`src/rtl/imem_loader.sv`:
```
// imem_loader: writer side of the instruction memory.
// Receives a framed little-endian byte stream
//   SYNC_BYTE, word_count[4 bytes], words[4*word_count bytes], xor checksum
// assembles 32-bit words and writes them into the instruction memory.
// The core is held in reset until a full, checksum-verified program is loaded.
//
// Ports:
//   clk, reset            clock, synchronous active-high reset
//   rx_valid/rx_data      incoming byte stream
//   rx_ready              loader accepts a byte (depends on state only)
//   imem_we/addr/wdata    instruction-memory write port, one-cycle strobe
//   core_reset            high until the load succeeds
//   busy                  frame in progress (COUNT, DATA, CSUM)
//   done / err            sticky load success / failure
module imem_loader #(
  parameter logic [31:0] BASE_ADDR = 32'h0000_0000,
  parameter int unsigned MAX_WORDS = 256,
  parameter int unsigned TIMEOUT   = 1000000,
  parameter logic [7:0]  SYNC_BYTE = 8'hA5
) (
  input  logic        clk,
  input  logic        reset,
  input  logic        rx_valid,
  input  logic [7:0]  rx_data,
  output logic        rx_ready,
  output logic        imem_we,
  output logic [31:0] imem_addr,
  output logic [31:0] imem_wdata,
  output logic        core_reset,
  output logic        busy,
  output logic        done,
  output logic        err
);

  localparam int unsigned TW = $clog2(TIMEOUT + 1);

  typedef enum logic [2:0] {
    IDLE,
    COUNT,
    DATA,
    CSUM,
    DONE,
    ERR
  } state_t;

  state_t         state_q, state_d;
  logic [1:0]     bidx_q, bidx_d;
  logic [31:0]    wcnt_q, wcnt_d;
  logic [31:0]    widx_q, widx_d;
  logic [31:0]    sh_q, sh_d;
  logic [7:0]     csum_q, csum_d;
  logic [TW-1:0]  tmo_q, tmo_d;
  logic           we_q, we_d;
  logic [31:0]    addr_q, addr_d;
  logic [31:0]    wdata_q, wdata_d;
  logic           xfer;

  assign rx_ready   = (state_q != DONE) && (state_q != ERR);
  assign busy       = (state_q == COUNT) || (state_q == DATA) || (state_q == CSUM);
  assign done       = (state_q == DONE);
  assign err        = (state_q == ERR);
  assign core_reset = (state_q != DONE);
  assign imem_we    = we_q;
  assign imem_addr  = addr_q;
  assign imem_wdata = wdata_q;
  assign xfer       = rx_valid && rx_ready;

  always_ff @(posedge clk) begin
    if (reset) begin
      state_q <= IDLE;
      bidx_q  <= '0;
      wcnt_q  <= '0;
      widx_q  <= '0;
      sh_q    <= '0;
      csum_q  <= '0;
      tmo_q   <= '0;
      we_q    <= 1'b0;
      addr_q  <= BASE_ADDR;
      wdata_q <= '0;
    end else begin
      state_q <= state_d;
      bidx_q  <= bidx_d;
      wcnt_q  <= wcnt_d;
      widx_q  <= widx_d;
      sh_q    <= sh_d;
      csum_q  <= csum_d;
      tmo_q   <= tmo_d;
      we_q    <= we_d;
      addr_q  <= addr_d;
      wdata_q <= wdata_d;
    end
  end

  always_comb begin
    state_d = state_q;
    bidx_d  = bidx_q;
    wcnt_d  = wcnt_q;
    widx_d  = widx_q;
    sh_d    = sh_q;
    csum_d  = csum_q;
    tmo_d   = tmo_q;
    we_d    = 1'b0;
    addr_d  = addr_q;
    wdata_d = wdata_q;

    // Idle-cycle watchdog inside a frame; an accepted byte always clears it,
    // so a byte arriving on the terminal-count cycle wins.
    if (busy) begin
      if (xfer) begin
        tmo_d = '0;
      end else if (tmo_q == TW'(TIMEOUT - 1)) begin
        state_d = ERR;
      end else begin
        tmo_d = tmo_q + 1'b1;
      end
    end

    case (state_q)
      IDLE: begin
        if (xfer && (rx_data == SYNC_BYTE)) begin
          state_d = COUNT;
          csum_d  = '0;
          bidx_d  = '0;
          tmo_d   = '0;
          widx_d  = '0;
        end
      end
      COUNT: begin
        if (xfer) begin
          csum_d = csum_q ^ rx_data;
          wcnt_d = {rx_data, wcnt_q[31:8]};
          bidx_d = bidx_q + 2'd1;
          if (bidx_q == 2'd3) begin
            if ((wcnt_d == '0) || (wcnt_d > MAX_WORDS)) state_d = ERR;
            else                                        state_d = DATA;
          end
        end
      end
      DATA: begin
        if (xfer) begin
          csum_d = csum_q ^ rx_data;
          sh_d   = {rx_data, sh_q[31:8]};
          bidx_d = bidx_q + 2'd1;
          if (bidx_q == 2'd3) begin
            we_d    = 1'b1;
            addr_d  = BASE_ADDR + (widx_q << 2);
            wdata_d = sh_d;
            widx_d  = widx_q + 32'd1;
            if (widx_q == wcnt_q - 32'd1) state_d = CSUM;
          end
        end
      end
      CSUM: begin
        if (xfer) begin
          state_d = (rx_data == csum_q) ? DONE : ERR;
        end
      end
      default: ;
    endcase
  end

endmodule

```
`config.mk`:
```
export PLATFORM = asap7
export DESIGN_NAME = imem_loader
export DESIGN_NICKNAME = d
export VERILOG_FILES = /design/src/rtl/imem_loader.sv
export SDC_FILE = /design/constraint.sdc
export NUM_CORES = 1
export LEC_CHECK = 0
export ABC_AREA = 1
export BUFFER_PORTS_ARGS = -buffer_cell BUFx4_ASAP7_75t_R
export CAP_MARGIN = 30
export CORE_AREA = 1 1 28.5 23.2
export CORNER = WC
export CTS_BUF_LIST = BUFx16f_ASAP7_75t_R
export DETAILED_ROUTE_END_ITERATION = 7
export DIE_AREA = 0 0 29.5 24.2
export GPL_ROUTABILITY_DRIVEN = 0
export GPL_TIMING_DRIVEN = 0
export PLACE_DENSITY = 0.45
export SKIP_LAST_GASP = 1
export SYNTH_ARGS = -nofsm -noshare
export SYNTH_HDL_FRONTEND = slang
export SYNTH_SLANG_ARGS = --single-unit
```
`constraint.sdc`:
```
# times in ps, capacitances in fF
create_clock -name clk -period 711 [get_ports clk]
set_input_delay 142.2 -clock clk [delete_from_list [all_inputs] [get_ports clk]]
set_output_delay 142.2 -clock clk [all_outputs]
set_load 2 [all_outputs]
```
==> reports/qor_table.md, run 1 <==
| Group | Item | This run |
| --- | --- | --- |
| grt | Via count of the first global-routing pass | 9,054 |
| worst hold path | Path category of the worst min-delay check | reg -> reg |
| floorplanning | # IOs | 81 |
| synth | Yosys warnings | 1 |
| clock network | Library cell used as clock root buffer | BUFx16f_ASAP7_75t_R |
| synth | Share of the yosys chip area belonging to registers | 0.359 |
| cells and area | Number of fill cells | 2,784 |
| critical path | Largest fanout on the critical path | 9 |
| synth | Share of the synthesized area in the top cell type | 0.359 |
| cells and area | Total Nets Final | 1,333 |
| synth | Fraction of the mapped netlist area in compound gates | 0.220 |
| synth | Post-synthesis cell type count | 37 |
| synth | Cell types occupying the most area after synthesis | DFFHQNx1_ASAP7_75t_R, OA21x2_ASAP7_75t_R, NAND2x1_ASAP7_75t_R |
| sta | Fin Clk Skew | 18.5 ps |
| place | DP Cell Count | 1,506 |
| route | M4 WL | 144 µm |
| cells and area | Multi-input combinational cell area | 79.2 µm² |
| floorplanning | Initial Utilization | 0.249 |
| clock network | Later-pin clock latency in the skew report | 97 ps |
| floorplanning | Count of standard-cell rows | 81 |
| route | Routed WL | 3600 µm |
| route | Length of the first detailed-routing pass in iterations | 4 |
| cells and area | Post-route insts no fill | 1,538 |
| sta | Remaining max-slew budget at the tightest pin | 0.571 |
| cells and area | Share of layout cells above drive strength 1 | 0.376 |
| clock network | Clk sink count | 184 |
| synth | Cell count after synthesis | 1,226 |
| synth | Synthesized area | 149 µm² |
| synth | Adder-cell share of the synthesized area | 0 |
| power | Static leakage | 2620 nW |
| cells and area | Sequential cell area | 53.7 µm² |
| route | WL M2 | 1830 µm |
| sta | Final critical path time including I/O delays and setup | 626 ps |
| floorplanning | Vert. Die Dim | 24.2 µm |
| sta | Final-report hold violation count | 0 |
| synth | Fraction of registers with async set or reset after synthesis | 0 |
| synth | Dominant combinational cell family by area after synthesis | simple AND/OR/NAND/NOR gates |
| critical path | CP peak stage delay | 117 ps |
| sta | Setup Total Neg Slack | 0 ps |
| sta | Setup repair after global routing missed its margin | no |
| critical path | Ordered list of cells on the worst path | NAND2x1 > NOR2x1 > INVx1 > NOR2x2 > NOR2x1 > INVx1 > AO21x2 > INVx2 > OAI21x1 > NOR2x1 |
| synth | FF+latch count, synth | 184 |
| critical path | Slowest stage cell on the critical path | DFFHQNx1_ASAP7_75t_R |
| clock network | Number of buffers inserted by hold repair at cts | 0 |
| floorplanning | DIE AREA | 714 µm² |
| grt | Total grt overflow | 0 |
| critical path | Type of element capturing the critical path | flip-flop |
| clock network | Number of gates resized after cts | 0 |
| synth | Post-synthesis share of cell area spent on xor and xnor gates | 0.0655 |
| sta | Worst-Margin Slew | 137 ps |
| floorplanning | Die X-Extent | 29.5 µm |
| clock network | Maximum clock path buffer count | 2 |
| place | Count of buffers from port buffering | 76 |
| route | Per-cell via count in the routed design | 6.66 |
| route | Sum of M3 wire segment lengths after detailed routing | 1550 µm |
| clock network | CTS H-tree depth | 4 |
| sta | Final setup violation count | 0 |
| critical path | Cell with the most instances on the worst path | NOR2x1_ASAP7_75t_R |
| status | Run status | complete, no violations |
| clock network | Clock slew seen by the registers of the worst setup and hold paths | 20 ps |
| synth | Largest area contributor in the netlist | DFFHQNx1_ASAP7_75t_R |
| cells and area | Antenna fix cells | 0 |
| route | Detail-routed net length per standard cell | 2.34 µm |
| job | Max Cap Violations | 0 |
| critical path | Data arrival time of the critical path | 689 ps |
| place | Detailed placement HPWL | 2830 µm |
| sta | Final Cycle Share | 0.880 |
| cells and area | Synth-to-Final Area Change | 14.8% |
| critical path | Critical path startpoint category | flip-flop |
| synth | Mapped Avg Cell Area | 0.122 µm² |
| clock network | Total CTS buffers | 17 |
| synth | Top FF cell, synth | DFFHQNx1_ASAP7_75t_R |
| sta | F_max | 1.60 GHz |
| grt | Global-route wire length before repair | 5320 µm |
| sta | Pins Over Slew Limit | 0 |
| route | Number of nets still failing antenna checks after routing | 0 |
| route | Via count | 10.2k |
| route | Remaining DRCs | 0 |
| clock network | CTS tree | done |
| route | 1st-iter DRT viols | 121 |
| clock network | Post-CTS setup buffer count | 0 |
| critical path | Worst endpoint required time | 774 ps |
| grt | Largest net degree at the start of global routing | 18 |
| grt | Gr usage total | 0.0615 |
| power | Power per unit of standard cell area | 3060 nW/µm² |
| critical path | Path type of the worst setup path | reg -> reg |
| power | Max rail drop VDD | 0.00210 V |
| synth | Post-synthesis simple-gate area fraction | 0.245 |
| floorplanning | Standard cell core area | 600 µm² |
-- final timing paths --
check,from,to,slack [ps],cells after the start
setup / recovery,state_q[0]$_SDFF_PP0_,tmo_q[14]$_SDFF_PP0_,85,10
hold / removal,sh_q[13]$_SDFFE_PP0P_,sh_q[13]$_SDFFE_PP0P_,77,1
setup reg to reg,state_q[0]$_SDFF_PP0_,tmo_q[14]$_SDFF_PP0_,85,10
hold reg to reg,sh_q[13]$_SDFFE_PP0P_,sh_q[13]$_SDFFE_PP0P_,77,1
-- logic make-up (layout without fill, tap and decap cells) --
logic type,Yosys count,count (layout)
other cells,1,2
compound gates,306,306
buf+inv,305,413
xor+xnor,61,61
flops,184,184
simple gates,369,369
-- routing by layer --
metal,up-vias,global-route usage,part of all wire
M2,5746,0.166,0.51
M5,0,0.0151,0.020
M4,80,0.0138,0.040
M1,4081,-,-
M3,331,0.108,0.43
M7,-,0,0
M6,0,0,0
-- stage by stage --
step                 util  hold WS [ps]  instance area, µm²  total power [mW]  worst slack, ps
global placement    0.272          76.6                 163             0.270             44.2
CTS                 0.286          77.3                 171             0.530             74.5
detailed placement  0.272          77.2                 163             0.270             44.6
finish              0.286          76.7                 171             0.524             85.3
floorplan               -          74.1                 149             0.265              184
global route        0.286          80.1                 171             0.539             45.2
-- registers in the layout (all words and copies together) (netlist names) --
register	count
csum_q	8
wcnt_q	32
bidx_q	2
widx_q	32
imem_wdata	32
sh_q	24
imem_we	1
tmo_q	20
state_q	3
imem_addr	30
-- cell type report --
type / count / area share
Buffer: 87 / 0.0387
Sequential cell: 184 / 0.313
Tie cell: 2 / 0.000511
Inverter: 218 / 0.0569
Clock buffer: 19 / 0.0356
Timing Repair Buffer: 76 / 0.0453
Multi-Input combinational cell: 736 / 0.462
Clock inverter: 13 / 0.0129
Tap cell: 203 / 0.0346
-- critical path: cells and delay by family, from the launching register on --
family                 cells  cell delay (ps)
buffers and inverters      3              139
DFF                        1              117
AOI/OAI and AO/OA          2               92
and+or+nand+nor            5              246
-- cells in the final DEF (no fill, tap or decap), types with 8 or more instances in the layout --
master and count:
AND4x1_ASAP7_75t_R 8, OR3x1_ASAP7_75t_R 11, NOR3x1_ASAP7_75t_R 9, AOI21x1_ASAP7_75t_R 36, AO22x1_ASAP7_75t_R 11, NAND2x1_ASAP7_75t_R 114, NOR2x1_ASAP7_75t_R 86, AND3x1_ASAP7_75t_R 50
AND2x2_ASAP7_75t_R 33, BUFx2_ASAP7_75t_R 83, OA21x2_ASAP7_75t_R 142, NAND3x1_ASAP7_75t_R 24, INVx2_ASAP7_75t_R 11, OA211x2_ASAP7_75t_R 38, AOI211x1_ASAP7_75t_R 8, BUFx16f_ASAP7_75t_R 19
BUFx4_ASAP7_75t_R 76, AO21x1_ASAP7_75t_R 50, XOR2x2_ASAP7_75t_R 44, INVx1_ASAP7_75t_R 209, OAI21x1_ASAP7_75t_R 17, DFFHQNx1_ASAP7_75t_R 184, XNOR2x2_ASAP7_75t_R 17
-- synthesized netlist by cell type (3+ instances only) --
cell type             instances
AND5x1_ASAP7_75t_R            3
AO21x1_ASAP7_75t_R           50
OAI21x1_ASAP7_75t_R          17
INVx2_ASAP7_75t_R             6
NAND3x1_ASAP7_75t_R          24
OR3x1_ASAP7_75t_R            11
BUFx2_ASAP7_75t_R            83
BUFx6f_ASAP7_75t_R            4
INVx4_ASAP7_75t_R             3
INVx1_ASAP7_75t_R           209
AOI21x1_ASAP7_75t_R          36
NAND2x2_ASAP7_75t_R           5
AND3x1_ASAP7_75t_R           50
XOR2x2_ASAP7_75t_R           44
NOR3x1_ASAP7_75t_R            9
NOR2x1_ASAP7_75t_R           86
OR4x1_ASAP7_75t_R             6
AO22x1_ASAP7_75t_R           11
XNOR2x2_ASAP7_75t_R          17
AND4x1_ASAP7_75t_R            8
NAND3x2_ASAP7_75t_R           3
AND2x4_ASAP7_75t_R            4
OA211x2_ASAP7_75t_R          38
NAND2x1_ASAP7_75t_R         114
DFFHQNx1_ASAP7_75t_R        184
NOR2x2_ASAP7_75t_R            5
AND2x2_ASAP7_75t_R           33
OR2x2_ASAP7_75t_R             4
AOI211x1_ASAP7_75t_R          8
OA21x2_ASAP7_75t_R          142
-- power breakdown --
part / switching (mW) / leakage (nW) / total, mW / internal, mW
sequential: 0.000155 / 460 / 0.243 / 0.243
clock: 0.110 / 156 / 0.262 / 0.152
combinational: 0.0109 / 2010 / 0.0194 / 0.00646
total: 0.121 / 2620 / 0.524 / 0.401
Power figures use the tool's default switching activity.
==> run 2: changes to the inputs <==
Settings changed: PLACE_DENSITY 0.45 to not set.
==> run 2 against run 1 <==
Design area down 0.34%. Fmax down 3.8%. Clock skew down 6.4 ps. Count of clock-buffer cells in the layout down 2. Sequential power about the same. Total power down 2.9%.
==> reports/qor_table.md, run 2 (synthesis gave the netlist of run 1 again) <==
| Group | Item | This run |
| --- | --- | --- |
| status | Run status | complete, no violations |
| route | Via count | 10.1k |
| clock network | CTS H-tree depth | 4 |
| route | Sum of M3 wire segment lengths after detailed routing | 1510 µm |
| sta | Fin Clk Skew | 12.1 ps |
| route | Length of the first detailed-routing pass in iterations | 4 |
| cells and area | Leading cell types in the layout, fill and taps excluded | INVx1_ASAP7_75t_R, DFFHQNx1_ASAP7_75t_R, OA21x2_ASAP7_75t_R |
| worst hold path | Path category of the worst min-delay check | reg -> reg |
| floorplanning | Standard cell core area | 600 µm² |
| floorplanning | DIE AREA | 714 µm² |
| floorplanning | # IOs | 81 |
| clock network | Clk sink count | 184 |
| sta | Pins Over Slew Limit | 0 |
| place | Count of buffers from port buffering | 76 |
| critical path | Slowest stage cell on the critical path | DFFHQNx1_ASAP7_75t_R |
| power | Share of total power in sequential cells | 0.478 |
| cells and area | Most common library cell in the layout ignoring fill and taps | INVx1_ASAP7_75t_R |
| critical path | CP peak stage delay | 110 ps |
| sta | Setup repair after global routing missed its margin | no |
| route | Routed WL | 3320 µm |
| grt | Via count of the first global-routing pass | 9,177 |
| sta | Worst-Margin Slew | 129 ps |
| cells and area | Total Nets Final | 1,333 |
| cells and area | Synth-to-Final Area Change | 14.4% |
| critical path | Ordered list of cells on the worst path | NAND2x1 > NOR2x1 > INVx1 > NOR2x2 > NOR2x1 > INVx1 > AO21x2 > INVx2 > AND3x1 |
| critical path | Worst endpoint required time | 773 ps |
| grt | Largest net degree at the start of global routing | 18 |
| clock network | Number of gates resized after cts | 0 |
| floorplanning | Count of standard-cell rows | 81 |
| sta | Final setup violation count | 0 |
| cells and area | Share of layout cells above drive strength 1 | 0.375 |
| clock network | CTS tree | done |
| critical path | Critical path startpoint category | flip-flop |
| sta | Final-report hold violation count | 0 |
| cells and area | Number of fill cells | 2,655 |
| power | Power per unit of standard cell area | 2980 nW/µm² |
| floorplanning | Vert. Die Dim | 24.2 µm |
| job | Max Cap Violations | 0 |
| critical path | Largest fanout on the critical path | 9 |
| grt | Gr usage total | 0.0566 |
| power | Net switching power of the design | 119 µW |
| power | Portion of total power attributed to the clock network | 0.485 |
| clock network | Library cell used as clock root buffer | BUFx16f_ASAP7_75t_R |
| cells and area | Antenna fix cells | 0 |
| power | Max rail drop VDD | 0.00221 V |
| sta | Setup Total Neg Slack | 0 ps |
| grt | Total grt overflow | 0 |
| route | Number of nets still failing antenna checks after routing | 0 |
| place | DP Cell Count | 1,506 |
| clock network | Post-CTS setup buffer count | 0 |
| clock network | Total CTS buffers | 17 |
| power | Internal power summed over all cells | 387 µW |
| clock network | Number of buffers inserted by hold repair at cts | 0 |
| route | Per-cell via count in the routed design | 6.56 |
| route | Remaining DRCs | 0 |
| critical path | Type of element capturing the critical path | flip-flop |
| critical path | Data arrival time of the critical path | 712 ps |
| cells and area | Post-route insts no fill | 1,538 |
| route | WL M2 | 1500 µm |
| floorplanning | Initial Utilization | 0.249 |
| place | Detailed placement HPWL | 2570 µm |
| clock network | Later-pin clock latency in the skew report | 89 ps |
| floorplanning | Die X-Extent | 29.5 µm |
| route | Detail-routed net length per standard cell | 2.16 µm |
| grt | Global-route wire length before repair | 5020 µm |
| sta | Final Cycle Share | 0.915 |
| power | Static leakage | 2610 nW |
| critical path | Path type of the worst setup path | reg -> reg |
| sta | F_max | 1.54 GHz |
| clock network | Maximum clock path buffer count | 2 |
| sta | Final critical path time including I/O delays and setup | 650 ps |
| power | Sw Share | 0.234 |
| route | M4 WL | 246 µm |
| sta | Remaining max-slew budget at the tightest pin | 0.597 |
| power | Logic gate share of total power | 0.037 |
| clock network | Clock slew seen by the registers of the worst setup and hold paths | 19 ps |
| route | 1st-iter DRT viols | 180 |
-- run 2: critical path, delay by kind of cell, from the launching register on --
family / cells / cell delay [ps]
AND/OR/NAND/NOR: 5 / 286
AO/OA/AOI/OAI: 1 / 65
flip-flops: 1 / 110
buffers and inverters: 3 / 150
-- run 2: through the flow --
step,utilization,hold slack (ps),setup slack (ps),area (µm²),total power [mW]
after floorplan,-,74.1,184,149,0.265
after global placement,0.272,76.7,37.4,163,0.270
after detailed placement,0.272,77.7,37.1,163,0.270
after CTS,0.285,77.7,62.0,171,0.513
after global routing,0.285,79.5,38.5,171,0.521
final,0.285,76.7,60.5,171,0.509
-- run 2: power by group through the flow --
stage               combinational (mW)  clock (mW)  sequential (mW)
floorplan                       0.0141           0            0.251
global placement                0.0191           0            0.251
finish                          0.0191       0.247            0.243
detailed placement              0.0192           0            0.251
CTS                             0.0192       0.250            0.243
global route                    0.0200       0.258            0.243
-- run 2: cell type report --
type,count,area (µm²),area share
Sequential cell,184,53.7,0.314
Clock buffer,17,5.45,0.0319
Inverter,218,9.75,0.0571
Buffer,87,6.63,0.0389
Clock inverter,15,2.27,0.0133
Timing Repair Buffer,76,7.76,0.0454
Multi-Input combinational cell,736,79.2,0.464
Tap cell,203,5.92,0.0347
Tie cell,2,0.0875,0.000512
-- run 2: path summary, 6_finish.rpt --
path                                             from  slack (ps)  depth (start not counted)               endpoint
worst min-delay path            sh_q[11]$_SDFFE_PP0P_          77                          1  sh_q[11]$_SDFFE_PP0P_
worst max-delay path            state_q[0]$_SDFF_PP0_          61                          9    tmo_q[8]$_SDFF_PP0_
worst min register to register  sh_q[11]$_SDFFE_PP0P_          77                          1  sh_q[11]$_SDFFE_PP0P_
worst max register to register  state_q[0]$_SDFF_PP0_          61                          9    tmo_q[8]$_SDFF_PP0_
-- run 2: per-layer routing --
layer	vias up	part of all wire	GRT usage
M5	0	0.016	0.00923
M6	0	0	0
M3	430	0.46	0.107
M4	73	0.074	0.0192
M1	4082	-	-
M7	-	0	0
M2	5499	0.45	0.140
==> run 3: changes to the inputs <==
Settings changed: CORE_AREA 1 1 28.5 23.2 to 2.5 2.5 30 24.7, DIE_AREA 0 0 29.5 24.2 to 0 0 32.5 27.2.
==> run 3 against run 2 <==
Sequential share of layout area decreased by 0.24 points. Cell count unchanged. Sequential power about the same. Design area increased by 0.79%. Worst hold slack improved by 0.43 ps. Global-route usage decreased by 0.98 points. Fmax increased by 2.9%. Register-to-register slack improved by 19 ps. Critical path depth increased by 1. Clock power increased by 7%. First-iteration DRC count increased by 10%. Routed wire length increased by 3.5%.
==> reports/qor_table.md, run 3 (synthesis gave the netlist of run 1 again) <==
| Group | Item | This run |
| --- | --- | --- |
| status | Run status | complete, no violations |
| grt | Global-route wire length before repair | 5180 µm |
| clock network | Number of gates resized after cts | 0 |
| route | Via count | 10.2k |
| job | Max Cap Violations | 0 |
| sta | Pins Over Slew Limit | 0 |
| critical path | Worst endpoint required time | 794 ps |
| critical path | Data arrival time of the critical path | 714 ps |
| clock network | Post-CTS setup buffer count | 0 |
| power | Portion of total power attributed to the clock network | 0.503 |
| clock network | Maximum clock path buffer count | 2 |
| route | WL M2 | 1570 µm |
| clock network | Clock slew seen by the registers of the worst setup and hold paths | 21 ps |
| floorplanning | Die X-Extent | 32.5 µm |
| critical path | R2R setup slack | 79 ps |
| worst hold path | Worst hold path endpoint | sh_q[13]$_SDFFE_PP0P_ |
| sta | Final setup violation count | 0 |
| sta | Setup Total Neg Slack | 0 ps |
| sta | Final critical path time including I/O delays and setup | 632 ps |
| worst hold path | Path category of the worst min-delay check | reg -> reg |
| grt | Total grt overflow | 0 |
| grt | Largest net degree at the start of global routing | 20 |
| route | 1st-iter DRT viols | 198 |
| critical path | Type of element capturing the critical path | flip-flop |
| cells and area | Synth-to-Final Area Change | 15.3% |
| sta | F_max | 1.58 GHz |
| power | Net switching power of the design | 127 µW |
| route | Remaining DRCs | 0 |
| cells and area | Number of fill cells | 2,633 |
| cells and area | Most common library cell in the layout ignoring fill and taps | INVx1_ASAP7_75t_R |
| route | Length of the first detailed-routing pass in iterations | 4 |
| cells and area | Antenna fix cells | 0 |
| grt | M4 track utilization from global routing | 0.0160 |
| sta | Final-report hold violation count | 0 |
| critical path | Critical R2R Launch | state_q[2]$_SDFF_PP0_ |
| route | Routed WL | 3430 µm |
| clock network | Total CTS buffers | 17 |
| clock network | Clk sink count | 184 |
| place | Detailed placement HPWL | 2700 µm |
| power | Static leakage | 2630 nW |
| power | Power per unit of standard cell area | 3060 nW/µm² |
| power | Max rail drop VDD | 0.00271 V |
| floorplanning | Count of standard-cell rows | 81 |
| power | Internal power summed over all cells | 397 µW |
| critical path | Largest fanout on the critical path | 10 |
| sta | Final Cycle Share | 0.889 |
| grt | Gr usage total | 0.0467 |
| clock network | Number of buffers inserted by hold repair at cts | 0 |
| route | Sum of M3 wire segment lengths after detailed routing | 1530 µm |
| floorplanning | Standard cell core area | 600 µm² |
| critical path | Path type of the worst setup path | reg -> reg |
| worst hold path | Source of the worst hold timing path | sh_q[13]$_SDFFE_PP0P_ |
| grt | M3 routing resource usage after global routing | 0.0853 |
| sta | Remaining max-slew budget at the tightest pin | 0.585 |
| grt | M2 usage | 0.115 |
| power | Share of total power in sequential cells | 0.461 |
| cells and area | Leading cell types in the layout, fill and taps excluded | INVx1_ASAP7_75t_R, DFFHQNx1_ASAP7_75t_R, OA21x2_ASAP7_75t_R |
| floorplanning | # IOs | 81 |
| floorplanning | DIE AREA | 884 µm² |
| route | M4 WL | 244 µm |
| cells and area | Total Nets Final | 1,333 |
| clock network | Later-pin clock latency in the skew report | 97 ps |
| sta | Setup repair after global routing missed its margin | no |
| clock network | Library cell used as clock root buffer | BUFx16f_ASAP7_75t_R |
| critical path | Cell count of the worst reg-to-reg path | 10 |
| power | Sw Share | 0.241 |
| grt | Via count of the first global-routing pass | 9,023 |
| route | Per-cell via count in the routed design | 6.65 |
| grt | GRT Max-Usage Layer | M2 |
| route | Number of nets still failing antenna checks after routing | 0 |
| critical path | Capturing point of the worst reg2reg path | widx_q[31]$_SDFFE_PP0P_ |
| floorplanning | Initial Utilization | 0.249 |
| critical path | Critical path startpoint category | flip-flop |
| sta | Worst-Margin Slew | 133 ps |
| place | Count of buffers from port buffering | 76 |
| worst hold path | Cell depth of the worst min-delay path | 1 |
| cells and area | Share of layout cells above drive strength 1 | 0.376 |
| route | Detail-routed net length per standard cell | 2.23 µm |
| clock network | CTS tree | done |
| power | Logic gate share of total power | 0.036 |
| floorplanning | Vert. Die Dim | 27.2 µm |
| cells and area | Final core utilization | 0.287 |
| sta | Fin Clk Skew | 14.0 ps |
| clock network | CTS H-tree depth | 4 |
==> run 3: power by group through the flow <==
stage          Combinational (mW)  Clock (mW)  Sequential [mW]
5_1_grt                    0.0199       0.276            0.242
4_1_cts                    0.0190       0.267            0.243
3_3_place_gp               0.0190           0            0.251
3_5_place_dp               0.0190           0            0.251
6_report                   0.0189       0.265            0.243
2_1_floorplan              0.0141           0            0.251
==> run 3: worst max-delay path by stage <==
stage | start | end | slack (ps) | depth (start not counted)
finish | state_q[2]$_SDFF_PP0_ | widx_q[31]$_SDFFE_PP0P_ | 79 | 10
global route | state_q[0]$_SDFF_PP0_ | tmo_q[5]$_SDFF_PP0_ | 45 | 10
CTS | state_q[2]$_SDFF_PP0_ | widx_q[31]$_SDFFE_PP0P_ | 75 | 10
detailed placement | rx_data[6] | widx_q[31]$_SDFFE_PP0P_ | 50 | 10
global placement | rx_data[6] | widx_q[31]$_SDFFE_PP0P_ | 47 | 10
floorplan | state_q[1]$_SDFF_PP0_ | widx_q[17]$_SDFFE_PP0P_ | 184 | 11
==> run 3: stage by stage <==
step | power (mW) | hold WS, ps | std cells | setup slack (ps) | instance area (µm²)
after CTS | 0.529 | 77.9 | 1538 | 75.1 | 172
after detailed placement | 0.270 | 77.4 | 1506 | 49.8 | 163
after floorplan | 0.265 | 74.1 | 1227 | 184 | 149
final | 0.527 | 77.2 | 1538 | 79.1 | 172
after global placement | 0.270 | 77.2 | 1506 | 46.9 | 163
after global routing | 0.539 | 81.6 | 1538 | 45.1 | 172
==> run 3: metal layers <==
metal | vias up | part of all wire
M1 | 4082 | -
M2 | 5694 | 0.46
M3 | 379 | 0.45
M4 | 64 | 0.071
M5 | 2 | 0.024
M6 | 4 | 0
M7 | - | 0
==> run 3: area by class of cell <==
class                      count  area [µm²]  area share
tie                            2      0.0875    0.000508
tap                          203        5.92      0.0344
sequential                   184        53.7       0.312
clock buffer                  18        5.77      0.0336
multi-input combinational    736        79.2       0.460
clock inverter                14        3.30      0.0192
timing repair buffer          76        7.76      0.0451
buffer                        87        6.63      0.0386
inverter                     218        9.75      0.0567
==> run 3: critical path, stage by stage (launching register included) <==
cell and delay [ps]:
DFFHQNx1_ASAP7_75t_R 122, INVx4_ASAP7_75t_R 38, NAND2x2_ASAP7_75t_R 37, AND2x4_ASAP7_75t_R 48, NAND3x2_ASAP7_75t_R 23, NOR2x2_ASAP7_75t_R 48, NOR2x1_ASAP7_75t_R 60, INVx1_ASAP7_75t_R 74
BUFx2_ASAP7_75t_R 91, NOR2x1_ASAP7_75t_R 40, AND2x4_ASAP7_75t_R 35
